===== config.mk =====
export PLATFORM = ihp-sg13g2
export DESIGN_NAME = alarm_unit
export DESIGN_NICKNAME = d
export VERILOG_FILES = /design/src/rtl/alarm_pkg.sv /design/src/rtl/alarm_unit_edge_sync.sv /design/src/rtl/alarm_unit.sv
export SDC_FILE = /design/constraint.sdc
export NUM_CORES = 1
export LEC_CHECK = 0
export BUFFER_PORTS_ARGS = -buffer_cell sg13g2_buf_2
export CORE_UTILIZATION = 58
export DETAILED_ROUTE_END_ITERATION = 7
export GPL_TIMING_DRIVEN = 0
export MAX_ROUTING_LAYER = Metal4
export PLACE_DENSITY = 0.84
export SYNTH_ARGS = -nofsm -noshare
export SYNTH_HDL_FRONTEND = slang
export SYNTH_SLANG_ARGS = --single-unit

===== constraint.sdc =====
create_clock -name clk_100MHz -period 1.8 [get_ports clk_100MHz]
set_clock_uncertainty 0.05 [all_clocks]
set_input_delay 0.18 -clock clk_100MHz [delete_from_list [all_inputs] [get_ports clk_100MHz]]
set_output_delay 0.18 -clock clk_100MHz [all_outputs]
set_load 0.01 [all_outputs]

===== src/rtl/alarm_pkg.sv =====
// alarm_pkg: shared definitions for the alarm stage.
//   state_t        - FSM state encoding
//   *_MAX / *_WRAP - BCD limits for the stored alarm time
//   bcd_inc_hour   - 24 h BCD hour increment (23 -> 00)
//   bcd_inc_min    - BCD minute increment (59 -> 00, no carry)
//   status_of      - {armed, ringing, snoozing} decode of a state
package alarm_pkg;

  typedef enum logic [1:0] {
    DISARMED = 2'd0,
    ARMED    = 2'd1,
    RINGING  = 2'd2,
    SNOOZE   = 2'd3
  } state_t;

  localparam int HOUR_TENS_MAX = 2;
  localparam int HOUR_WRAP     = 23;
  localparam int MIN_TENS_MAX  = 5;
  localparam int DIGIT_MAX     = 9;

  // hh = {tens, ones}
  function automatic logic [7:0] bcd_inc_hour(input logic [7:0] hh);
    if (hh[7:4] >= 4'(HOUR_TENS_MAX) && hh[3:0] >= 4'(HOUR_WRAP % 10))
      return 8'h00;
    else if (hh[3:0] >= 4'(DIGIT_MAX))
      return {hh[7:4] + 4'd1, 4'd0};
    else
      return {hh[7:4], hh[3:0] + 4'd1};
  endfunction

  // mm = {tens, ones}
  function automatic logic [7:0] bcd_inc_min(input logic [7:0] mm);
    if (mm[3:0] >= 4'(DIGIT_MAX)) begin
      if (mm[7:4] >= 4'(MIN_TENS_MAX))
        return 8'h00;
      else
        return {mm[7:4] + 4'd1, 4'd0};
    end else begin
      return {mm[7:4], mm[3:0] + 4'd1};
    end
  endfunction

  // {armed, ringing, snoozing}
  function automatic logic [2:0] status_of(input state_t s);
    return {s != DISARMED, s == RINGING, s == SNOOZE};
  endfunction

endpackage


===== src/rtl/alarm_unit_edge_sync.sv =====
// edge_sync: two-flop synchronizer followed by a rising-edge detector.
//   i_clk   - clock
//   i_rst_n - synchronous active-low reset
//   i_d     - asynchronous level input (button)
//   o_pulse - one-cycle pulse on the synchronized rising edge
module edge_sync (
  input  logic i_clk,
  input  logic i_rst_n,
  input  logic i_d,
  output logic o_pulse
);

  logic r_sync1;
  logic r_sync2;
  logic r_prev;

  always_ff @(posedge i_clk) begin
    if (!i_rst_n) begin
      r_sync1 <= 1'b0;
      r_sync2 <= 1'b0;
      r_prev  <= 1'b0;
    end else begin
      r_sync1 <= i_d;
      r_sync2 <= r_sync1;
      r_prev  <= r_sync2;
    end
  end

  assign o_pulse = r_sync2 & ~r_prev;

endmodule


===== src/rtl/alarm_unit.sv =====
// alarm_unit: alarm stage fed by binary_clock.
//   clk_100MHz, reset (sync, active-low)
//   one_sec, sec/min/hour BCD digits - current time
//   set_mode, hour_button, min_button - alarm time editing
//   snooze_button, stop_button, arm_sw - user controls
//   alarm_* - stored alarm time (BCD)
//   armed, ringing, snoozing - registered status
//   buzzer - gated square wave
//
// state    | meaning
// DISARMED | arm_sw low, alarm ignored
// ARMED    | waiting for the clock to match the alarm time
// RINGING  | buzzer active, beat toggles each second
// SNOOZE   | silent, counting seconds down to re-ring
module alarm_unit
  import alarm_pkg::*;
#(
  parameter int SNOOZE_MIN       = 5,
  parameter int RING_TIMEOUT_SEC = 60,
  parameter int TONE_HALF        = 50000
) (
  input  logic       clk_100MHz,
  input  logic       reset,
  input  logic       one_sec,
  input  logic [3:0] sec_first,
  input  logic [3:0] sec_second,
  input  logic [3:0] min_first,
  input  logic [3:0] min_second,
  input  logic [3:0] hour_first,
  input  logic [3:0] hour_second,
  input  logic       set_mode,
  input  logic       hour_button,
  input  logic       min_button,
  input  logic       snooze_button,
  input  logic       stop_button,
  input  logic       arm_sw,
  output logic [3:0] alarm_min_first,
  output logic [3:0] alarm_min_second,
  output logic [3:0] alarm_hour_first,
  output logic [3:0] alarm_hour_second,
  output logic       armed,
  output logic       ringing,
  output logic       snoozing,
  output logic       buzzer
);

  localparam int              TONE_W     = (TONE_HALF > 1) ? $clog2(TONE_HALF) : 1;
  localparam logic [TONE_W-1:0] TONE_LAST = TONE_W'(TONE_HALF - 1);
  localparam logic [7:0]      RING_LAST  = 8'(RING_TIMEOUT_SEC - 1);
  localparam logic [15:0]     SNOOZE_LEN = 16'(SNOOZE_MIN * 60);

  logic w_hour_edge;
  logic w_min_edge;
  logic w_snooze_edge;
  logic w_stop_edge;
  logic w_match;
  logic w_trigger;

  state_t            r_state;
  logic [2:0]        r_flags;
  logic [7:0]        r_alarm_hh;
  logic [7:0]        r_alarm_mm;
  logic              r_match_d;
  logic [7:0]        r_ring_cnt;
  logic [15:0]       r_snooze_cnt;
  logic              r_beat;
  logic [TONE_W-1:0] r_tone_cnt;
  logic              r_tone;
  logic              r_buzzer;

  edge_sync u_sync_hour   (.i_clk(clk_100MHz), .i_rst_n(reset), .i_d(hour_button),   .o_pulse(w_hour_edge));
  edge_sync u_sync_min    (.i_clk(clk_100MHz), .i_rst_n(reset), .i_d(min_button),    .o_pulse(w_min_edge));
  edge_sync u_sync_snooze (.i_clk(clk_100MHz), .i_rst_n(reset), .i_d(snooze_button), .o_pulse(w_snooze_edge));
  edge_sync u_sync_stop   (.i_clk(clk_100MHz), .i_rst_n(reset), .i_d(stop_button),   .o_pulse(w_stop_edge));

  assign w_match = ({hour_second, hour_first} == r_alarm_hh) &&
                   ({min_second, min_first} == r_alarm_mm) &&
                   (sec_second == 4'd0) && (sec_first == 4'd0);

  // Rising edge of match only, so a held 00 second cannot re-fire after stop.
  assign w_trigger = w_match & ~r_match_d & ~set_mode;

  always_ff @(posedge clk_100MHz) begin
    if (!reset) begin
      r_state      <= DISARMED;
      r_flags      <= 3'b000;
      r_alarm_hh   <= 8'h00;
      r_alarm_mm   <= 8'h00;
      r_match_d    <= 1'b0;
      r_ring_cnt   <= 8'd0;
      r_snooze_cnt <= 16'd0;
      r_beat       <= 1'b0;
      r_tone_cnt   <= '0;
      r_tone       <= 1'b0;
      r_buzzer     <= 1'b0;
    end else begin
      r_match_d <= w_match;

      if (r_state == RINGING) begin
        if (r_tone_cnt == TONE_LAST) begin
          r_tone_cnt <= '0;
          r_tone     <= ~r_tone;
        end else begin
          r_tone_cnt <= r_tone_cnt + 1'b1;
        end
        r_buzzer <= r_tone & r_beat;
      end else begin
        r_tone_cnt <= '0;
        r_tone     <= 1'b0;
        r_buzzer   <= 1'b0;
      end

      if (set_mode && (r_state == DISARMED || r_state == ARMED)) begin
        if (w_hour_edge) r_alarm_hh <= bcd_inc_hour(r_alarm_hh);
        if (w_min_edge)  r_alarm_mm <= bcd_inc_min(r_alarm_mm);
      end

      // Leaving RINGING clears the buzzer on the same edge as the state change.
      if (!arm_sw) begin
        r_state  <= DISARMED;
        r_flags  <= status_of(DISARMED);
        r_buzzer <= 1'b0;
      end else begin
        case (r_state)
          DISARMED: begin
            r_state <= ARMED;
            r_flags <= status_of(ARMED);
          end
          ARMED: begin
            if (w_trigger) begin
              r_state    <= RINGING;
              r_flags    <= status_of(RINGING);
              r_ring_cnt <= 8'd0;
              r_beat     <= 1'b1;
            end
          end
          RINGING: begin
            if (w_stop_edge) begin
              r_state  <= ARMED;
              r_flags  <= status_of(ARMED);
              r_buzzer <= 1'b0;
            end else if (w_snooze_edge) begin
              r_state      <= SNOOZE;
              r_flags      <= status_of(SNOOZE);
              r_snooze_cnt <= SNOOZE_LEN;
              r_buzzer     <= 1'b0;
            end else if (one_sec) begin
              if (r_ring_cnt == RING_LAST) begin
                r_state  <= ARMED;
                r_flags  <= status_of(ARMED);
                r_buzzer <= 1'b0;
              end else begin
                r_ring_cnt <= r_ring_cnt + 8'd1;
                r_beat     <= ~r_beat;
              end
            end
          end
          SNOOZE: begin
            if (w_stop_edge) begin
              r_state <= ARMED;
              r_flags <= status_of(ARMED);
            end else if (one_sec) begin
              if (r_snooze_cnt == 16'd1) begin
                r_state    <= RINGING;
                r_flags    <= status_of(RINGING);
                r_ring_cnt <= 8'd0;
                r_beat     <= 1'b1;
              end else begin
                r_snooze_cnt <= r_snooze_cnt - 16'd1;
              end
            end
          end
          default: begin
            r_state <= DISARMED;
            r_flags <= status_of(DISARMED);
          end
        endcase
      end
    end
  end

  assign {alarm_hour_second, alarm_hour_first} = r_alarm_hh;
  assign {alarm_min_second, alarm_min_first}   = r_alarm_mm;
  assign {armed, ringing, snoozing}            = r_flags;
  assign buzzer                                = r_buzzer;

endmodule


===== ihp-sg13g2_excerpts/config.mk =====
# Excerpt of ihp-sg13g2/config.mk
# A value set with ?= is a default, which the design's own settings replace.
export DONT_USE_CELLS += \
sg13g2_lgcp_1 \
sg13g2_sighold \
sg13g2_slgcp_1 \
sg13g2_dfrbp_2
export MIN_ROUTING_LAYER    ?= Metal2
export MAX_ROUTING_LAYER    ?= Metal5

===== ihp-sg13g2_excerpts/tech.lef =====
# Excerpt of ihp-sg13g2/lef/sg13g2_tech.lef
LAYER Metal1
  TYPE ROUTING ;
  DIRECTION HORIZONTAL ;
  PITCH 0.42 ;
  WIDTH 0.16 ;
END Metal1
LAYER Metal2
  TYPE ROUTING ;
  DIRECTION VERTICAL ;
  PITCH 0.48 ;
  WIDTH 0.20 ;
END Metal2
LAYER Metal3
  TYPE ROUTING ;
  DIRECTION HORIZONTAL ;
  PITCH 0.42 ;
  WIDTH 0.20 ;
END Metal3
LAYER Metal4
  TYPE ROUTING ;
  DIRECTION VERTICAL ;
  PITCH 0.48 ;
  WIDTH 0.20 ;
END Metal4
LAYER Metal5
  TYPE ROUTING ;
  DIRECTION HORIZONTAL ;
  PITCH 0.42 ;
  WIDTH 0.20 ;
END Metal5
# Excerpt of ihp-sg13g2/lef/sg13g2_stdcell.lef
SITE CoreSite
  CLASS CORE ;
  SIZE 0.48 BY 3.78 ;
END CoreSite

===== ihp-sg13g2_excerpts/setRC.tcl =====
# Excerpt of ihp-sg13g2/setRC.tcl
# Resistance in kohm and capacitance in pF, per um of wire. Final timing uses extracted values instead.
set_layer_rc -layer Metal2 -resistance 2.53519E-03 -capacitance 1.69121E-04
set_layer_rc -layer Metal3 -resistance 1.54329E-03 -capacitance 1.82832E-04
set_layer_rc -layer Metal4 -resistance 6.31424E-04 -capacitance 1.66454E-04
set_layer_rc -layer Metal5 -resistance 6.84051E-04 -capacitance 8.57431E-05
set_wire_rc -signal -resistance 2.07259E-03 -capacitance 1.73072E-04
set_wire_rc -clock -resistance 2.48603E-03 -capacitance 1.44812E-04

===== ihp-sg13g2_excerpts/cells.lib =====
/* Parts of the Liberty data used for synthesis and timing (excerpt, values as in the source).
   Cells: for some kinds of gate, the type with the most instances after synthesis of the first run.
   Some cells of the worst setup path after synthesis of the first run are included. Some of that
   path's arcs have their delay table, in full. Further tables are examples, with their first few
   index points only. Everything else is left out. */
/* ihp-sg13g2/lib/sg13g2_stdcell_typ_1p20V_25C.lib */
library (sg13g2_stdcell_typ_1p20V_25C) {
  delay_model : table_lookup;
  capacitive_load_unit (1,pf);
  leakage_power_unit : "1pW";
  time_unit : "1ns";
  voltage_unit : "1V";
  input_threshold_pct_fall : 50;
  input_threshold_pct_rise : 50;
  nom_temperature : 25;
  nom_voltage : 1.2;
  output_threshold_pct_fall : 50;
  output_threshold_pct_rise : 50;
  slew_lower_threshold_pct_fall : 20;
  slew_lower_threshold_pct_rise : 20;
  slew_upper_threshold_pct_fall : 80;
  slew_upper_threshold_pct_rise : 80;
  operating_conditions (sg13g2_stdcell_typ_1p20V_25C) {
    process : 1;
    temperature : 25;
    voltage : 1.2;
  }
  lu_table_template (TIMING_DELAY_7x7ds1) {
    variable_1 : input_net_transition;
    variable_2 : total_output_net_capacitance;
  }
  power_lut_template (passive_POWER_7x1ds1) {
    variable_1 : input_transition_time;
  }
  cell (sg13g2_a21oi_1) {
    area : 9.072;
    cell_leakage_power : 114.477;
    pin (Y) {
      direction : "output";
      function : "!((A1*A2)+B1)";
    }
    pin (A1) {
      direction : "input";
      capacitance : 0.00301392;
      rise_capacitance : 0.00298592;
      fall_capacitance : 0.00304192;
    }
    pin (A2) {
      direction : "input";
      capacitance : 0.00304949;
      rise_capacitance : 0.00309582;
      fall_capacitance : 0.00300316;
    }
    pin (B1) {
      direction : "input";
      capacitance : 0.00287829;
      rise_capacitance : 0.0029488;
      fall_capacitance : 0.00280779;
    }
  }
  cell (sg13g2_and4_1) {
    area : 14.5152;
    pin (X) {
      direction : "output";
      function : "(A*B*C*D)";
      timing () {
        related_pin : "D";
        timing_sense : positive_unate;
        timing_type : combinational;
        cell_rise (TIMING_DELAY_7x7ds1) {
          index_1 ("0.0186, 0.0966, 0.174, 0.3294, 0.6408, 1.263, 2.5074");
          index_2 ("0.001, 0.0234, 0.039, 0.0648, 0.108, 0.18, 0.3");
          values ( \
            "0.139669, 0.222515, 0.268042, 0.340424, 0.460277, 0.659686, 0.992166", \
            "0.167619, 0.250848, 0.296248, 0.368772, 0.488779, 0.688332, 1.02136", \
            "0.188147, 0.272422, 0.317811, 0.390374, 0.51056, 0.710065, 1.04319", \
            "0.219707, 0.306693, 0.352879, 0.425586, 0.545731, 0.74549, 1.07782", \
            "0.266848, 0.358678, 0.406037, 0.478739, 0.599117, 0.799065, 1.13135", \
            "0.328531, 0.433812, 0.482444, 0.556144, 0.67682, 0.876498, 1.209", \
            "0.406744, 0.535035, 0.590055, 0.667628, 0.790693, 0.991839, 1.32368" \
          );
        }
      }
    }
    pin (A) {
      direction : "input";
      capacitance : 0.00236977;
      rise_capacitance : 0.0023564;
      fall_capacitance : 0.00238314;
    }
    pin (B) {
      direction : "input";
      capacitance : 0.00249579;
      rise_capacitance : 0.00253026;
      fall_capacitance : 0.00246131;
    }
    pin (C) {
      direction : "input";
      capacitance : 0.00249119;
      rise_capacitance : 0.00253497;
      fall_capacitance : 0.00244741;
    }
    pin (D) {
      direction : "input";
      capacitance : 0.00249915;
      rise_capacitance : 0.00255237;
      fall_capacitance : 0.00244592;
    }
  }
  cell (sg13g2_dfrbpq_1) {
    area : 48.9888;
    cell_leakage_power : 510.516;
    pin (Q) {
      direction : "output";
      function : "IQ";
    }
    pin (CLK) {
      direction : "input";
      capacitance : 0.00276968;
      rise_capacitance : 0.00296935;
      fall_capacitance : 0.00253673;
      internal_power () {
        rise_power (passive_POWER_7x1ds1) {
          index_1 ("0.0186, 0.0966, 0.174");
          values ( \
            "0.0110468, 0.0106605, 0.0106869" \
          );
        }
      }
    }
    pin (D) {
      direction : "input";
      capacitance : 0.00141962;
      rise_capacitance : 0.00140953;
      fall_capacitance : 0.00142972;
    }
    pin (RESET_B) {
      direction : "input";
      capacitance : 0.00508666;
      rise_capacitance : 0.00509659;
      fall_capacitance : 0.00507838;
    }
    ff (IQ,IQN) {
      clear : "RESET_B'";
      clocked_on : "CLK";
      next_state : "D";
    }
  }
  cell (sg13g2_nand2_1) {
    area : 7.2576;
    cell_leakage_power : 81.2456;
    pin (Y) {
      direction : "output";
      function : "!(A*B)";
    }
    pin (A) {
      direction : "input";
      capacitance : 0.00288593;
      rise_capacitance : 0.00292764;
      fall_capacitance : 0.00284422;
    }
    pin (B) {
      direction : "input";
      capacitance : 0.00297812;
      rise_capacitance : 0.00309603;
      fall_capacitance : 0.0028602;
    }
  }
  cell (sg13g2_nand4_1) {
    area : 10.8864;
    pin (Y) {
      direction : "output";
      function : "!(A*B*C*D)";
      timing () {
        related_pin : "D";
        timing_sense : negative_unate;
        timing_type : combinational;
        cell_fall (TIMING_DELAY_7x7ds1) {
          index_1 ("0.0186, 0.0966, 0.174, 0.3294, 0.6408, 1.263, 2.5074");
          index_2 ("0.001, 0.0234, 0.039, 0.0648, 0.108, 0.18, 0.3");
          values ( \
            "0.0829563, 0.26089, 0.383439, 0.585524, 0.924268, 1.4886, 2.429", \
            "0.108794, 0.289985, 0.412895, 0.615797, 0.954387, 1.51909, 2.45905", \
            "0.1265, 0.313436, 0.436884, 0.639755, 0.978807, 1.54337, 2.48389", \
            "0.15249, 0.354015, 0.480567, 0.684932, 1.02435, 1.58912, 2.53059", \
            "0.187634, 0.422377, 0.557601, 0.77073, 1.11463, 1.68012, 2.62139", \
            "0.228723, 0.531543, 0.685669, 0.918641, 1.28188, 1.86062, 2.80524", \
            "0.284925, 0.693449, 0.885356, 1.15815, 1.56272, 2.18255, 3.1595" \
          );
        }
      }
    }
    pin (A) {
      direction : "input";
      capacitance : 0.00287103;
      rise_capacitance : 0.00290247;
      fall_capacitance : 0.00283958;
    }
    pin (B) {
      direction : "input";
      capacitance : 0.00301034;
      rise_capacitance : 0.00310698;
      fall_capacitance : 0.00291369;
    }
    pin (C) {
      direction : "input";
      capacitance : 0.00302907;
      rise_capacitance : 0.00313842;
      fall_capacitance : 0.00291972;
    }
    pin (D) {
      direction : "input";
      capacitance : 0.00299934;
      rise_capacitance : 0.00312127;
      fall_capacitance : 0.00287742;
    }
  }
  cell (sg13g2_nor2_1) {
    area : 7.2576;
    cell_leakage_power : 82.9235;
    pin (Y) {
      direction : "output";
      function : "!(A+B)";
    }
    pin (A) {
      direction : "input";
      capacitance : 0.00304068;
      rise_capacitance : 0.00301218;
      fall_capacitance : 0.00306918;
    }
    pin (B) {
      direction : "input";
      capacitance : 0.00291906;
      rise_capacitance : 0.00299277;
      fall_capacitance : 0.00284534;
    }
  }
}

# ---- Word level (Yosys, flattened, before mapping)
# Cells that the tools add are included.
dict set report op_classes {
  n_addsub 7
  n_lt_le_gt_ge 5
  eq_ne 22
  mux 52
  bitwise_logic 17
  n_reduce_logical 22
}
# op count
set op_table {}
lappend op_table {{two-way mux 8 bit} 11}
lappend op_table {{two-way mux 16 bit} 5}
lappend op_table {{case mux 16 bit (2 select lines)} 1}
lappend op_table {{two-way mux 3 bit} 8}
lappend op_table {{case mux 8 bit (3 select lines)} 1}
lappend op_table {{inequality test 2 bit, second input constant} 9}
lappend op_table {{adder 16 x 1 -> 16 bit, second input constant} 1}
lappend op_table {{adder 4 x 1 -> 4 bit, second input constant} 4}
lappend op_table {{== test 16 x 1 -> 1 bit, second input constant} 1}
lappend op_table {{== test 16 bit, second input constant} 1}
lappend op_table {{== test 8 bit} 2}
lappend op_table {{two-way mux 2 bit} 8}
lappend op_table {{subtractor 16 x 1 -> 16 bit, second input constant} 1}
lappend op_table {{two-way mux 1 bit} 14}
lappend op_table {{case mux 3 bit (4 select lines)} 1}
lappend op_table {{inverter 1 bit} 10}
lappend op_table {{AND reduction 10 bit} 1}
lappend op_table {{adder 8 x 1 -> 8 bit, second input constant} 1}
lappend op_table {{== test 8 x 6 -> 1 bit, second input constant} 1}
lappend op_table {{>= comparator 4 x 2 -> 1 bit, second input constant} 2}
lappend op_table {{>= comparator 4 bit, second input constant} 2}
lappend op_table {{zero test 4 bit} 2}
lappend op_table {{case mux 2 bit (4 select lines)} 1}
lappend op_table {{AND reduction 2 bit} 4}
lappend op_table {{other kinds (19)} 33}
dict set report totals {
  reg_bits 77
  in_bits 33
  out_inout_bits 20
  wordCells 150
}

# ---- Depth between registers and ports, before layout
# Gate-level depths: netlist of the first run.
dict set report logic_depth {
  depth_word 8
  mapped_depth 9
  mapped_depth_nobuf 6
}

# ---- By module
# Synthesis of the first run repeated with hierarchy kept, for this count alone.
dict set report unflattened {
  hier_cells 421
  area_unflattened_um2 7056.0
}
# mod n_inst cells_each area_per_inst_um2 seq_area_each_um2
set by_module_without_submodules {}
lappend by_module_without_submodules {alarm_unit 1 389 6279.4 3037.3}
lappend by_module_without_submodules {edge_sync 4 8 194.1 147.0}

# ---- Worst setup path before layout of the first run
# Ideal clock, no wire load.
dict set report synth_timing {
  kind {reg2reg}
  start {register r_tone_cnt[0]}
  end {register r_tone_cnt[15]}
  setup_time_ns 0.120
  t_arrival_ns 1.158
  required_ns 1.630
  setup_slack_ns 0.472
  stages_incl_launch_ff 8
  n_path_buf 1
  period_less_slack_ns 1.328
  cell_sequence {dfrbpq_1 -> and4_1 -> buf_8 -> nand4_1 -> nor3_2 -> nand4_1 -> xor2_1 -> nor2_2}
}
dict set report synth_via {
  elab_chain_cells 2
  word_cells_on_any_way 3
  cone_classes {add/sub (1); eq/ne (1); reduce/logical (1)}
}
# element line
set synth_lines {}
lappend synth_lines {{start, declared} alarm_unit.sv:67} ;# logic [TONE_W-1:0] r_tone_cnt;
lappend synth_lines {{start signal, assigned} alarm_unit.sv:104} ;# r_tone_cnt <= r_tone_cnt + 1'b1;
lappend synth_lines {{branches (longest 2 deep; another with adder 16 x 1 -> 16 bit)} n/a}
# Several ways; the timed one is not identified.
# A chain may end at the register's enable or synchronous reset.

# ---- Final worst setup path of the first run
dict set report layout_timing {
  start {register r_alarm_mm[1]}
  end {register r_ring_cnt[4]}
}
dict set report layout_via {
  elab_chain_cells 8
}
# element line
set layout_lines {}
lappend layout_lines {{start, declared} alarm_unit.sv:62} ;# logic [7:0] r_alarm_mm;
lappend layout_lines {{start signal, assigned} alarm_unit.sv:115} ;# if (w_min_edge) r_alarm_mm <= bcd_inc_min(r_alarm_mm);
lappend layout_lines {{== test 8 bit} alarm_unit.sv:77} ;# ({min_second, min_first} == r_alarm_mm) &&
lappend layout_lines {{logical AND 1 bit} alarm_unit.sv:76} ;# assign w_match = ({hour_second, hour_first} == r_alarm_hh) &&
lappend layout_lines {{logical AND 1 bit} alarm_unit.sv:77}
lappend layout_lines {{logical AND 1 bit} alarm_unit.sv:78} ;# (sec_second == 4'd0) && (sec_first == 4'd0);
lappend layout_lines {{AND 1 bit (2 in series)} alarm_unit.sv:81} ;# assign w_trigger = w_match & ~r_match_d & ~set_mode;
lappend layout_lines {{inequality test 2 bit (no line)} n/a}
lappend layout_lines {{AND reduction 10 bit (no line)} n/a}
lappend layout_lines {{end signal, assigned} alarm_unit.sv:153} ;# r_ring_cnt <= r_ring_cnt + 8'd1;
lappend layout_lines {{end, declared} alarm_unit.sv:64} ;# logic [7:0] r_ring_cnt;
# Every way passes these cells.

# ---- Use of the excerpt's cells after synthesis of the first run
# cell count total_area_um2
set synth_cell_usage {}
lappend synth_cell_usage {dfrbpq_1 74 3625.2}
lappend synth_cell_usage {nor2_1 63 457.2}
lappend synth_cell_usage {nand2_1 34 246.8}
lappend synth_cell_usage {a21oi_1 31 281.2}
lappend synth_cell_usage {nand4_1 16 174.2}
lappend synth_cell_usage {and4_1 7 101.6}
lappend synth_cell_usage {{other types (29)} 245 2541.7}
lappend synth_cell_usage {{all cells} 470 7427.9}

# ---- Cell delays on the worst setup path before layout of the first run
# Ideal clock, no wire load.
dict set report synth_launch {
  kind {reg2reg}
  launch_clk_at_ns 0.0000
}
# cell arc edges input_transition_ns load_cap_pF cell_delay_ns
set synth_path_arcs {}
lappend synth_path_arcs {dfrbpq_1 {CLK to Q} {rise to rise} 0.0000 0.0169 0.1935}
lappend synth_path_arcs {and4_1 {D to X} {rise to rise} 0.0781 0.0087 0.1896}
lappend synth_path_arcs {buf_8 {A to X} {rise to rise} 0.0608 0.0175 0.0828}
lappend synth_path_arcs {nand4_1 {D to Y} {rise to fall} 0.0243 0.0130 0.1807}
lappend synth_path_arcs {nor3_2 {B to Y} {fall to rise} 0.1800 0.0175 0.1846}
lappend synth_path_arcs {nand4_1 {D to Y} {rise to fall} 0.1577 0.0050 0.1564}
lappend synth_path_arcs {xor2_1 {B to X} {fall to fall} 0.1000 0.0055 0.1255}
lappend synth_path_arcs {nor2_2 {B to Y} {fall to rise} 0.0656 0.0014 0.0448}
dict set report synth_capture {
  t_arrival_ns 1.1580
  required_ns 1.6299
  setup_slack_ns 0.4720
}

==> results of run 1 <==
## layer usage
metal / up-vias / part of all wire (%) / global-route usage [%]
Metal2: 1594 / 54 / 23.2
Metal1: 1912 / - / -
Metal4: 0 / 5.1 / 0.315
Metal5: - / 0 / -
Metal3: 107 / 41 / 12.9
## area by class of cell
class / count / area share [%]
Sequential cell: 74 / 40.4
Multi-Input combinational cell: 344 / 37.7
Timing Repair Buffer: 63 / 6.45
Tie cell: 77 / 6.23
Clock buffer: 17 / 4.37
Buffer: 34 / 3.58
Inverter: 16 / 0.970
Clock inverter: 6 / 0.364
## stage by stage
step | instance area (sq um) | setup slack (ns) | hold WS, ns
detailed placement | 8490 | 0.186 | 0.205
floorplan | 7970 | 0.472 | 0.199
global placement | 8400 | 0.251 | 0.201
CTS | 8980 | 0.235 | 0.0441
global route | 8980 | 0.0788 | 0.0219
finish | 8980 | 0.247 | 0.0624
## registers in the layout, summed over array words and instances (netlist names), 2 cells and up
name and cells:
r_snooze_cnt 16, r_tone_cnt 16, r_ring_cnt 8, r_alarm_mm 7, r_alarm_hh 6, r_flags 3, r_state 2
## layout by cell type, fill, tap and decap left out
master / n
nor3_1: 24
a21oi_1: 31
tiehi: 74
and2_1: 27
nand4_1: 16
nand3_1: 19
tielo: 3
or2_1: 5
nand2b_1: 8
and3_1: 4
buf_1: 29
o21ai_1: 24
a21o_1: 4
nand3b_1: 4
a22oi_1: 7
or2_2: 1
a221oi_1: 5
a21oi_2: 1
nor2_1: 63
or4_1: 3
or3_1: 1
nor4_1: 10
nor2_2: 1
nand2_1: 34
xnor2_1: 21
xor2_1: 11
nor2b_1: 6
nor3_2: 4
dlygate4sd3_1: 4
buf_4: 1
mux2_1: 1
buf_2: 61
buf_8: 19
dfrbpq_1: 74
and4_1: 7
inv_1: 22
nor4_2: 2
## worst max path at each step
stage,start,to,slack (ns),cells after the start
after floorplan,r_tone_cnt[0]$_SDFF_PP0_,r_tone_cnt[15]$_SDFF_PP0_,0.47,7
after global placement,sec_first[2],r_ring_cnt[6]$_SDFFE_PN0P_,0.25,7
after detailed placement,sec_first[2],r_ring_cnt[1]$_SDFFE_PN0P_,0.19,7
after CTS,r_state[1]$_SDFFE_PN0P_,r_tone_cnt[13]$_SDFF_PP0_,0.23,8
after global routing,r_state[1]$_SDFFE_PN0P_,r_tone_cnt[13]$_SDFF_PP0_,0.08,8
final,r_alarm_mm[1]$_SDFFE_PN0P_,r_ring_cnt[4]$_SDFFE_PN0P_,0.25,7
## cells by family after synthesis
logic type,count (synthesis),share of synthesized area (%)
flops,74,48.8
compound gates,72,9.60
buf+inv,50,5.50
xor+xnor,32,6.25
mux,1,0.244
simple gates,239,29.4
other cells,2,0.195
## worst register-to-register path, stage delays in order, from the launching register on
cell and delay, ns:
dfrbpq_1 0.20, buf_8 0.09, xnor2_1 0.09, nand4_1 0.20, nor4_2 0.24, nand2_1 0.26, nand2_1 0.19, o21ai_1 0.10
## power by group
part / internal (W) / switching (W) / total, W
logic: 0.0000671 / 0.0000981 / 0.000165
registers: 0.00225 / 0.00000645 / 0.00225
clock network: 0.000679 / 0.000438 / 0.00112
total: 0.00299 / 0.000542 / 0.00353
==> metrics.txt, run 1 <==
# TYPE chip_impl_metric gauge
chip_impl_info{name="hold-path-endpoint",value="r_match_d$_SDFF_PN0_"} 1
chip_impl_metric{name="timing.max_slew.rel_slack",unit="%"} 87.5
chip_impl_info{name="critical-path-top-cell-by-count",value="nand2_1"} 1
chip_impl_info{name="worstSetupStartpointType",value="flip-flop"} 1
chip_impl_info{name="reg2reg_to",value="r_ring_cnt[4]$_SDFFE_PN0P_"} 1
chip_impl_metric{name="regToRegSetupSlack",unit="ns"} 0.25
chip_impl_metric{name="cts_post_setup_buffers_inserted",unit=""} 0
chip_impl_metric{name="area_growth",unit="%"} 20.8
chip_impl_info{name="r2r_start",value="r_alarm_mm[1]$_SDFFE_PN0P_"} 1
chip_impl_metric{name="route.detailed.vias_per_inst",unit=""} 5.73
chip_impl_metric{name="die_area",unit="sq mm"} 0.0220
chip_impl_metric{name="timing.setup.tns",unit="ns"} 0
chip_impl_metric{name="die_width",unit="microns"} 148
chip_impl_info{name="synth_most_common_cell",value="dfrbpq_1"} 1
chip_impl_metric{name="final-hold-violation-count",unit=""} 0
chip_impl_metric{name="antenna_cells_inserted",unit=""} 0
chip_impl_metric{name="global_route.usage.total",unit="%"} 12.2
chip_impl_metric{name="dpl.cell_count",unit=""} 604
chip_impl_metric{name="finish.cell_count_without_fillers",unit=""} 631
chip_impl_metric{name="max_slew.worst_pin.slew",unit="ns"} 0.314
chip_impl_metric{name="starting_utilization_of_the_core_area",unit="%"} 60.1
chip_impl_metric{name="gp_routability_congestion",unit=""} 0.592
chip_impl_metric{name="cts-hold-fix-buffers",unit=""} 4
chip_impl_metric{name="num-fill-cells",unit=""} 572
chip_impl_metric{name="numCtsBuffers",unit=""} 17
chip_impl_metric{name="post-dp-hpwl",unit="mm"} 10.9
chip_impl_metric{name="final_util",unit="%"} 72.6
chip_impl_metric{name="wl_metal2",unit="mm"} 7.36
chip_impl_metric{name="finalNetCount",unit=""} 660
chip_impl_metric{name="yosysUniqueCellTypes",unit=""} 35
chip_impl_metric{name="total_leakage_power",unit="nW"} 257
chip_impl_metric{name="syn_avg_cell_area",unit="sq um"} 15.8
chip_impl_metric{name="totalPowerFinal",unit="W"} 0.00353
chip_impl_info{name="main_area_contributors_after_synthesis",value="dfrbpq_1, nor2_1, xnor2_1"} 1
chip_impl_metric{name="grt_pass1_wl",unit="mm"} 22.0
chip_impl_info{name="cell_chain_critical_path",value="buf_8 -> xnor2_1 -> nand4_1 -> nor4_2 -> nand2_1 -> nand2_1 -> o21ai_1"} 1
chip_impl_metric{name="worstSkewPairLatency",unit="ns"} 0.34
chip_impl_metric{name="cellPowerDensity",unit="mW/mm^2"} 394
chip_impl_metric{name="ctsHtreeMaxLevel",unit=""} 4
chip_impl_metric{name="die_h",unit="microns"} 148
chip_impl_metric{name="min_delay_path_depth",unit=""} 4
chip_impl_metric{name="number_of_max_fanout_violations_in_the_final_report",unit=""} 1
chip_impl_metric{name="yosys_register_bits",unit=""} 74
chip_impl_metric{name="ioPinCount",unit=""} 53
chip_impl_metric{name="route.antenna.remaining_nets",unit=""} 0
chip_impl_metric{name="finalCriticalPeriod",unit="ns"} 1.55
chip_impl_metric{name="ctsResizeCount",unit=""} 0
chip_impl_metric{name="worst-path-max-fanout",unit=""} 7
chip_impl_metric{name="via_count",unit=""} 3613
chip_impl_metric{name="final_max_slew_viol_count",unit=""} 0
chip_impl_metric{name="port_buffers",unit=""} 47
chip_impl_metric{name="wl_metal3",unit="mm"} 5.59
chip_impl_metric{name="drv_cap",unit=""} 0
chip_impl_info{name="failed_checks",value="fanout limit"} 1
chip_impl_metric{name="power.ir.vdd_worst",unit="V"} 0.00645
chip_impl_metric{name="multi_input_area",unit="sq mm"} 0.00338
chip_impl_metric{name="route.detailed.wl_per_inst",unit="microns"} 21.6
chip_impl_metric{name="grt_start_max_net_pins",unit=""} 17
chip_impl_info{name="rsz0062_at_grt",value="false"} 1
chip_impl_metric{name="number_of_global_route_vias_before_repair",unit=""} 3615
chip_impl_metric{name="synth.top_cell.area_share",unit="%"} 48.8
chip_impl_metric{name="routed_wl",unit="mm"} 13.7
chip_impl_metric{name="final_layout_size_suffix_gt1_share",unit="%"} 14.3
chip_impl_metric{name="core",unit="sq mm"} 0.0124
chip_impl_info{name="tritoncts",value="built"} 1
chip_impl_metric{name="clkSinkCount",unit=""} 74
chip_impl_info{name="hold_start",value="hour_second[2]"} 1
chip_impl_info{name="top_cells_by_count_synth",value="dfrbpq_1, nor2_1, nand2_1"} 1
chip_impl_metric{name="taps",unit=""} 0
chip_impl_metric{name="crit_arrival",unit="ns"} 1.71
chip_impl_info{name="run_status",value="complete, but fails checks"} 1
chip_impl_metric{name="post_synth_inst_count",unit=""} 470
chip_impl_metric{name="achievable_freq",unit="MHz"} 644
chip_impl_metric{name="placementRows",unit=""} 29
chip_impl_metric{name="post-route-period-util",unit="%"} 86.3
chip_impl_metric{name="synthesis.yosys.warnings",unit=""} 1
chip_impl_info{name="worst-setup-path-type",value="reg -> reg"} 1
chip_impl_info{name="worst_setup_path_end_kind",value="flip-flop"} 1
chip_impl_metric{name="worst-endpoint-required",unit="ns"} 1.96
chip_impl_metric{name="number_of_detailed_route_iterations_in_the_first_pass",unit=""} 4
chip_impl_metric{name="rr_worst_depth",unit=""} 7
chip_impl_metric{name="path_clk_slew",unit="ns"} 0.03
chip_impl_metric{name="sequential_cell_area_in_the_final_layout",unit="sq mm"} 0.00363
chip_impl_metric{name="remaining_drc_errors",unit=""} 0
chip_impl_metric{name="setup_viol_count_final",unit=""} 0
chip_impl_metric{name="crit_path_max_incr_delay",unit="ns"} 0.26
chip_impl_metric{name="mappedNetlistArea",unit="sq mm"} 0.00743
chip_impl_metric{name="ctsLongestPathBuffers",unit=""} 2
chip_impl_info{name="ctsRootBufferMaster",value="buf_4"} 1
chip_impl_info{name="postSynth.topFlopCell",value="dfrbpq_1"} 1
chip_impl_info{name="synth_largest_area_cell",value="dfrbpq_1"} 1
chip_impl_info{name="critPathSlowestCell",value="nand2_1"} 1
chip_impl_metric{name="antenna_found_initial",unit=""} 0
chip_impl_metric{name="drt_iter0_markers",unit=""} 167
chip_impl_metric{name="worstPathBufferInverterCount",unit=""} 1
chip_impl_info{name="path_delay_family",value="simple AND/OR/NAND/NOR gates"} 1
chip_impl_info{name="hold_path.class",value="in -> reg"} 1
chip_impl_metric{name="seq_area_frac_synth",unit="%"} 48.8
chip_impl_metric{name="globalRouteOverflowTotal",unit=""} 0
chip_impl_metric{name="dr_wl_metal4",unit="microns"} 695
Power figures use the tool's default switching activity.
==> inputs of run 2 (changes only) <==
- ABC_AREA: default -> 1
==> run 2 against run 1 <==
Compared with the run above:
- the flow still finishes with violations (fanout limit)
- core utilization rose by 1.3 points
- hold slack improved by 0.014 ns
- synthesized cell count rose by 3.0%
- sequential power barely moved
- largest power group unchanged
==> metrics.txt, run 2 <==
# TYPE chip_impl_metric gauge
chip_impl_metric{name="final-hold-violation-count",unit=""} 0
chip_impl_info{name="layout.cells.most_common_list",value="inv_1, dfrbpq_1, tiehi, nand2_1, nor2_1"} 1
chip_impl_metric{name="placementRows",unit=""} 28
chip_impl_metric{name="area_growth",unit="%"} 22.4
chip_impl_metric{name="post_synth_inst_count",unit=""} 484
chip_impl_metric{name="finalNetCount",unit=""} 675
chip_impl_metric{name="ctsLongestPathBuffers",unit=""} 2
chip_impl_info{name="run_status",value="complete, but fails checks"} 1
chip_impl_metric{name="number_of_max_fanout_violations_in_the_final_report",unit=""} 1
chip_impl_metric{name="syn_avg_cell_area",unit="sq um"} 14.4
chip_impl_info{name="commonest_non_fill_non_tap_cell_in_the_layout",value="inv_1"} 1
chip_impl_metric{name="clkSinkCount",unit=""} 74
chip_impl_info{name="tritoncts",value="built"} 1
chip_impl_metric{name="die_area",unit="sq mm"} 0.0210
chip_impl_metric{name="finalHoldWorstSlack",unit="ns"} 0.0762
chip_impl_metric{name="finalCriticalPeriod",unit="ns"} 1.66
chip_impl_info{name="top_cells_by_count_synth",value="dfrbpq_1, inv_1, nand2_1"} 1
chip_impl_metric{name="max_slew.worst_pin.slew",unit="ns"} 0.283
chip_impl_info{name="r2r_start",value="r_state[1]$_SDFFE_PN0P_"} 1
chip_impl_metric{name="setup_viol_count_final",unit=""} 0
chip_impl_metric{name="ioPinCount",unit=""} 53
chip_impl_metric{name="numCtsBuffers",unit=""} 17
chip_impl_metric{name="remaining_drc_errors",unit=""} 0
chip_impl_info{name="worstSetupStartpointType",value="flip-flop"} 1
chip_impl_info{name="synth_most_common_cell",value="dfrbpq_1"} 1
chip_impl_metric{name="final.setup.worst_slack",unit="ns"} 0.142
chip_impl_metric{name="final_util",unit="%"} 73.9
chip_impl_metric{name="via_count",unit=""} 3538
chip_impl_metric{name="core",unit="sq mm"} 0.0116
chip_impl_metric{name="worst-endpoint-required",unit="ns"} 1.94
chip_impl_info{name="reg2reg_to",value="r_tone_cnt[13]$_SDFF_PP0_"} 1
chip_impl_metric{name="drt_iter0_markers",unit=""} 283
chip_impl_metric{name="post-dp-hpwl",unit="mm"} 10.2
chip_impl_info{name="worst_setup_path_end_kind",value="flip-flop"} 1
chip_impl_info{name="critical_path.endpoint",value="r_tone_cnt[13]$_SDFF_PP0_"} 1
chip_impl_metric{name="antenna_cells_inserted",unit=""} 0
chip_impl_metric{name="yosysUniqueCellTypes",unit=""} 29
chip_impl_info{name="rsz0062_at_grt",value="false"} 1
chip_impl_metric{name="route.detailed.vias_per_inst",unit=""} 5.48
chip_impl_metric{name="globalRouteOverflowTotal",unit=""} 0
chip_impl_metric{name="pre_cts_ws",unit="ns"} 0.111
chip_impl_metric{name="cellPowerDensity",unit="mW/mm^2"} 415
chip_impl_metric{name="final_max_slew_viol_count",unit=""} 0
chip_impl_metric{name="mappedNetlistArea",unit="sq mm"} 0.00699
chip_impl_info{name="failed_checks",value="fanout limit"} 1
chip_impl_metric{name="die_width",unit="microns"} 145
chip_impl_metric{name="final_layout_size_suffix_gt1_share",unit="%"} 13.0
chip_impl_metric{name="taps",unit=""} 0
chip_impl_metric{name="grt_pass1_wl",unit="mm"} 21.3
chip_impl_metric{name="seq_area_frac_synth",unit="%"} 51.9
chip_impl_metric{name="route.detailed.wl_per_inst",unit="microns"} 20.3
chip_impl_info{name="ctsRootBufferMaster",value="buf_4"} 1
chip_impl_metric{name="number_of_global_route_vias_before_repair",unit=""} 3451
chip_impl_metric{name="num-fill-cells",unit=""} 545
chip_impl_metric{name="route.antenna.remaining_nets",unit=""} 0
chip_impl_metric{name="drv_cap",unit=""} 0
chip_impl_info{name="worst_setup_path_startpoint",value="r_state[1]$_SDFFE_PN0P_"} 1
chip_impl_metric{name="totalPowerFinal",unit="W"} 0.00355
chip_impl_info{name="worst-setup-path-type",value="reg -> reg"} 1
chip_impl_metric{name="worstSkewPairLatency",unit="ns"} 0.33
chip_impl_metric{name="regToRegSetupSlack",unit="ns"} 0.14
chip_impl_info{name="layout_top_registers",value="r_snooze_cnt: 16 flops, r_tone_cnt: 16 flops, r_ring_cnt: 8 flops"} 1
chip_impl_info{name="main_area_contributors_after_synthesis",value="dfrbpq_1, nand2_1, nor2_1"} 1
chip_impl_metric{name="achievable_freq",unit="MHz"} 603
chip_impl_metric{name="routed_wl",unit="mm"} 13.1
chip_impl_metric{name="global_route.usage.total",unit="%"} 12.2
chip_impl_metric{name="timing.setup.tns",unit="ns"} 0
chip_impl_metric{name="path_clk_slew",unit="ns"} 0.03
chip_impl_metric{name="post-route-period-util",unit="%"} 92.1
chip_impl_metric{name="synthesis.yosys.warnings",unit=""} 1
chip_impl_metric{name="port_buffers",unit=""} 48
chip_impl_info{name="hold_path.class",value="in -> reg"} 1
chip_impl_metric{name="yosys_register_bits",unit=""} 74
chip_impl_metric{name="starting_utilization_of_the_core_area",unit="%"} 60.4
chip_impl_metric{name="gp_routability_congestion",unit=""} 0.581
chip_impl_metric{name="grt_start_max_net_pins",unit=""} 17
chip_impl_metric{name="antenna_found_initial",unit=""} 0
chip_impl_metric{name="number_of_detailed_route_iterations_in_the_first_pass",unit=""} 4
chip_impl_metric{name="crit_arrival",unit="ns"} 1.80
chip_impl_metric{name="ctsHtreeMaxLevel",unit=""} 4
chip_impl_metric{name="die_h",unit="microns"} 145
chip_impl_metric{name="synth.top_cell.area_share",unit="%"} 51.9
chip_impl_metric{name="rr_worst_depth",unit=""} 8
chip_impl_info{name="postSynth.topFlopCell",value="dfrbpq_1"} 1
chip_impl_metric{name="power.ir.vdd_worst",unit="V"} 0.00410
chip_impl_metric{name="total_leakage_power",unit="nW"} 228
chip_impl_metric{name="worst-path-max-fanout",unit=""} 8
chip_impl_metric{name="timing.max_slew.rel_slack",unit="%"} 88.7
chip_impl_info{name="synth_largest_area_cell",value="dfrbpq_1"} 1
run 2: power breakdown:
| part | switching [W] | total [W] | internal [W] |
|---|---|---|---|
| Sequential | 0.0000101 | 0.00226 | 0.00225 |
| Combinational | 0.000111 | 0.000175 | 0.0000635 |
| Clock | 0.000434 | 0.00111 | 0.000679 |
| Total | 0.000555 | 0.00355 | 0.00299 |
run 2: cells by family after synthesis:
kind of cell	share of synthesized area, %
XOR/XNOR	1.87
flip-flops	51.9
AND/OR/NAND/NOR	28.4
buffers and inverters	7.11
other	0.208
AO/OA/AOI/OAI	10.6
run 2: cell type report:
class                      count  area, sq um  share of cell area, %
clock inverter                 6         32.7                  0.382
clock buffer                  17          392                   4.58
multi-input combinational    322         2860                   33.4
tie                           77          559                   6.53
timing repair buffer          64          593                   6.93
inverter                      71          388                   4.54
buffer                        15          111                   1.29
sequential                    74         3630                   42.4
run 2: critical path: stages, from the launching register on:
cell	delay (ns)
dfrbpq_1	0.22
inv_1	0.07
nor2_1	0.19
inv_1	0.21
nor2_1	0.18
nand2_2	0.15
buf_1	0.14
buf_1	0.17
nor3_1	0.15
run 2: metal layers:
layer | track usage [%] | wire [microns]
Metal3 | 11.5 | 4810
Metal4 | 0.0436 | 666
Metal2 | 25.3 | 7640
Metal5 | - | 0
run 2: worst min path at each step:
stage | slack [ns] | cells past startpoint | startpoint | endpoint
global placement | 0.19 | 2 | u_sync_hour.r_sync1$_SDFF_PN0_ | u_sync_hour.r_sync2$_SDFF_PN0_
detailed placement | 0.20 | 2 | u_sync_snooze.r_sync1$_SDFF_PN0_ | u_sync_snooze.r_sync2$_SDFF_PN0_
floorplan | 0.19 | 2 | u_sync_hour.r_sync1$_SDFF_PN0_ | u_sync_hour.r_sync2$_SDFF_PN0_
global route | 0.09 | 3 | arm_sw | r_flags[0]$_SDFFE_PN0P_
finish | 0.08 | 3 | arm_sw | r_flags[2]$_SDFFE_PN0P_
CTS | 0.07 | 3 | arm_sw | r_state[0]$_SDFFE_PN0P_
run 2: metrics by stage:
| step | cell area, sq um | instances |
|---|---|---|
| 3_5_place_dp | 8040 | 617 |
| 4_1_cts | 8530 | 644 |
| 6_report | 8560 | 646 |
| 3_3_place_gp | 7970 | 607 |
| 2_1_floorplan | 7540 | 559 |
| 5_1_grt | 8560 | 646 |
run 2: repair_timing:
| action | CTS | global route |
|---|---|---|
| endpoints found under the setup margin | 0 | 18 |
| endpoints found under the hold margin | 4 | 0 |
| hold buffers | 4 | 0 |
| gates resized for setup | 0 | 4 |
| setup buffers | 0 | 2 |
==> inputs of run 3 (changes only) <==
- MAX_ROUTING_LAYER: Metal4 -> default
==> run 3 against run 2 <==
Compared with the run above:
- the flow still finishes with violations (fanout limit)
- sequential share of layout area unchanged
- routed wire length down 0.18%
- fmax about the same
- die area unchanged
- non-clock buffer count unchanged
- hold slack worse by 0.00062 ns
- setup slack about the same
- core utilization unchanged
- clock power about the same
- critical path type unchanged
- critical endpoint unchanged
- largest cell class unchanged
- highest routed layer unchanged
==> metrics.txt, run 3 (synthesis results as in run 2) <==
# TYPE chip_impl_metric gauge
chip_impl_metric{name="drv_cap",unit=""} 0
chip_impl_metric{name="dr_wl_metal4",unit="microns"} 579
chip_impl_info{name="tritoncts",value="built"} 1
chip_impl_metric{name="route.detailed.vias_per_inst",unit=""} 5.50
chip_impl_metric{name="finalNetCount",unit=""} 675
chip_impl_info{name="hold-path-endpoint",value="r_flags[2]$_SDFFE_PN0P_"} 1
chip_impl_metric{name="timing.setup.tns",unit="ns"} 0
chip_impl_metric{name="number_of_max_fanout_violations_in_the_final_report",unit=""} 1
chip_impl_metric{name="min_delay_path_depth",unit=""} 3
chip_impl_info{name="hold_path.class",value="in -> reg"} 1
chip_impl_metric{name="cellInternalPower",unit="W"} 0.00299
chip_impl_metric{name="post-dp-hpwl",unit="mm"} 10.2
chip_impl_metric{name="die_width",unit="microns"} 145
chip_impl_info{name="r2r_start",value="r_state[1]$_SDFFE_PN0P_"} 1
chip_impl_metric{name="clkSinkCount",unit=""} 74
chip_impl_metric{name="multi_input_area",unit="sq mm"} 0.00286
chip_impl_metric{name="wl_metal2",unit="mm"} 7.66
chip_impl_info{name="worst_setup_path_startpoint",value="r_state[1]$_SDFFE_PN0P_"} 1
chip_impl_metric{name="placedInstanceArea",unit="sq mm"} 0.00804
chip_impl_metric{name="taps",unit=""} 0
chip_impl_metric{name="combPwrFrac",unit="%"} 4.9
chip_impl_metric{name="final_max_slew_viol_count",unit=""} 0
chip_impl_metric{name="route.detailed.wl_per_inst",unit="microns"} 20.3
chip_impl_metric{name="number_of_global_route_vias_before_repair",unit=""} 3431
chip_impl_metric{name="finalHoldWorstSlack",unit="ns"} 0.0755
chip_impl_metric{name="die_area",unit="sq mm"} 0.0210
chip_impl_metric{name="setup_viol_count_final",unit=""} 0
chip_impl_metric{name="grt_start_max_net_pins",unit=""} 17
chip_impl_metric{name="ioPinCount",unit=""} 53
chip_impl_metric{name="path_clk_slew",unit="ns"} 0.03
chip_impl_metric{name="final-hold-violation-count",unit=""} 0
chip_impl_info{name="failed_checks",value="fanout limit"} 1
chip_impl_metric{name="placementRows",unit=""} 28
chip_impl_metric{name="total_leakage_power",unit="nW"} 228
chip_impl_info{name="layout.cells.most_common_list",value="inv_1, dfrbpq_1, tiehi, nand2_1, nor2_1"} 1
chip_impl_metric{name="numCtsBuffers",unit=""} 17
chip_impl_info{name="hold_start",value="arm_sw"} 1
chip_impl_metric{name="achievable_freq",unit="MHz"} 603
chip_impl_metric{name="timing.max_slew.rel_slack",unit="%"} 88.5
chip_impl_metric{name="num-fill-cells",unit=""} 545
chip_impl_metric{name="remaining_drc_errors",unit=""} 0
chip_impl_metric{name="global_route.usage.total",unit="%"} 8.74
chip_impl_info{name="reg2reg_to",value="r_tone_cnt[13]$_SDFF_PP0_"} 1
chip_impl_info{name="worstSetupStartpointType",value="flip-flop"} 1
chip_impl_metric{name="antenna_found_initial",unit=""} 0
chip_impl_metric{name="crit_arrival",unit="ns"} 1.80
chip_impl_info{name="run_status",value="complete, but fails checks"} 1
chip_impl_metric{name="cellPowerDensity",unit="mW/mm^2"} 414
chip_impl_metric{name="post-route-period-util",unit="%"} 92.1
chip_impl_metric{name="routed_wl",unit="mm"} 13.1
chip_impl_metric{name="via_count",unit=""} 3550
chip_impl_metric{name="antenna_cells_inserted",unit=""} 0
chip_impl_metric{name="rr_worst_depth",unit=""} 8
chip_impl_info{name="commonest_non_fill_non_tap_cell_in_the_layout",value="inv_1"} 1
chip_impl_metric{name="gp_routability_congestion",unit=""} 0.471
chip_impl_info{name="rsz0062_at_grt",value="false"} 1
chip_impl_metric{name="port_buffers",unit=""} 48
chip_impl_metric{name="route.antenna.remaining_nets",unit=""} 0
chip_impl_metric{name="ctsLongestPathBuffers",unit=""} 2
chip_impl_metric{name="final_layout_size_suffix_gt1_share",unit="%"} 13.0
chip_impl_metric{name="final_util",unit="%"} 73.9
chip_impl_metric{name="p_sw",unit="W"} 0.000551
chip_impl_metric{name="power_switching_share",unit="%"} 15.5
chip_impl_metric{name="finalInstanceArea",unit="sq mm"} 0.00856
chip_impl_metric{name="area_growth",unit="%"} 22.4
chip_impl_metric{name="drt_iter0_markers",unit=""} 213
chip_impl_metric{name="starting_utilization_of_the_core_area",unit="%"} 60.4
chip_impl_metric{name="max_slew.worst_pin.slew",unit="ns"} 0.288
chip_impl_metric{name="power.ir.vdd_worst",unit="V"} 0.00410
chip_impl_info{name="ctsRootBufferMaster",value="buf_4"} 1
chip_impl_metric{name="globalRouteOverflowTotal",unit=""} 0
chip_impl_metric{name="core",unit="sq mm"} 0.0116
chip_impl_metric{name="die_h",unit="microns"} 145
chip_impl_metric{name="worstSkewPairLatency",unit="ns"} 0.33
chip_impl_metric{name="sequential_cell_area_in_the_final_layout",unit="sq mm"} 0.00363
chip_impl_metric{name="worst-endpoint-required",unit="ns"} 1.94
chip_impl_metric{name="grt_pass1_wl",unit="mm"} 21.2
chip_impl_metric{name="worst-path-max-fanout",unit=""} 8
chip_impl_info{name="worst-setup-path-type",value="reg -> reg"} 1
chip_impl_metric{name="regToRegSetupSlack",unit="ns"} 0.14
chip_impl_metric{name="number_of_detailed_route_iterations_in_the_first_pass",unit=""} 4
chip_impl_info{name="layout_top_registers",value="r_snooze_cnt: 16 flops, r_tone_cnt: 16 flops, r_ring_cnt: 8 flops"} 1
chip_impl_metric{name="finalCriticalPeriod",unit="ns"} 1.66
chip_impl_info{name="worst_setup_path_end_kind",value="flip-flop"} 1
chip_impl_metric{name="pwr-share-clk",unit="%"} 31.3
chip_impl_metric{name="ctsHtreeMaxLevel",unit=""} 4
chip_impl_metric{name="wl_metal3",unit="mm"} 4.86
chip_impl_metric{name="pwr-share-seq",unit="%"} 63.8
## run 3: cell counts in the layout (fill, tap and decap cells not counted)
No cell type changed its count.
## run 3: worst max path at each step
stage | endpoint | slack [ns] | cells after the start
3_5_place_dp | r_tone_cnt[15]$_SDFF_PP0_ | 0.11 | 9
4_1_cts | r_tone_cnt[15]$_SDFF_PP0_ | 0.1 | 9
3_3_place_gp | r_tone_cnt[9]$_SDFF_PP0_ | 0.26 | 7
5_1_grt | r_tone_cnt[15]$_SDFF_PP0_ | 0.003 | 10
2_1_floorplan | r_tone_cnt[15]$_SDFF_PP0_ | 0.47 | 9
6_report | r_tone_cnt[13]$_SDFF_PP0_ | 0.14 | 8
## run 3: power by group through the flow
stage	sequential [W]	clock (W)	combinational, W
6_report	0.00226	0.00111	0.000175
5_1_grt	0.00226	0.00121	0.000196
4_1_cts	0.00226	0.00113	0.000168
3_5_place_dp	0.00228	0	0.000162
3_3_place_gp	0.00228	0	0.000151
2_1_floorplan	0.00228	0	0.000102
## run 3: worst max-delay path: stages, from the launching register on
cell and delay [ns]:
dfrbpq_1 0.22, inv_1 0.08, nor2_1 0.19, inv_1 0.21, nor2_1 0.17, nand2_2 0.15, buf_1 0.14, buf_1 0.17
nor3_1 0.14
## run 3: metal layers
layer,GRT usage (%),share of wire (%)
Metal3,11.6,37
Metal4,0.0436,4.4
Metal2,25.0,58
Metal5,0,0
## run 3: layout make-up
class                      instances  area share (%)
sequential                        74            42.4
multi-input combinational        322            33.4
timing repair buffer              64            6.93
tie                               77            6.53
clock buffer                      17            4.58
inverter                          71            4.54
buffer                            15            1.29
clock inverter                     6           0.382
## run 3: what timing repair did
item,CTS,global route
hold buffers,4,0
setup buffers,0,2
hold endpoints to repair,4,0
resized for setup,0,4
endpoints found under the setup margin,0,20
## run 3: through the flow
step                cells  power (W)  setup WS (ns)
floorplan             559    0.00238          0.471
global placement      607    0.00243          0.265
detailed placement    617    0.00245          0.111
CTS                   644    0.00356         0.0956
global route          646    0.00366        0.00296
finish                646    0.00355          0.142
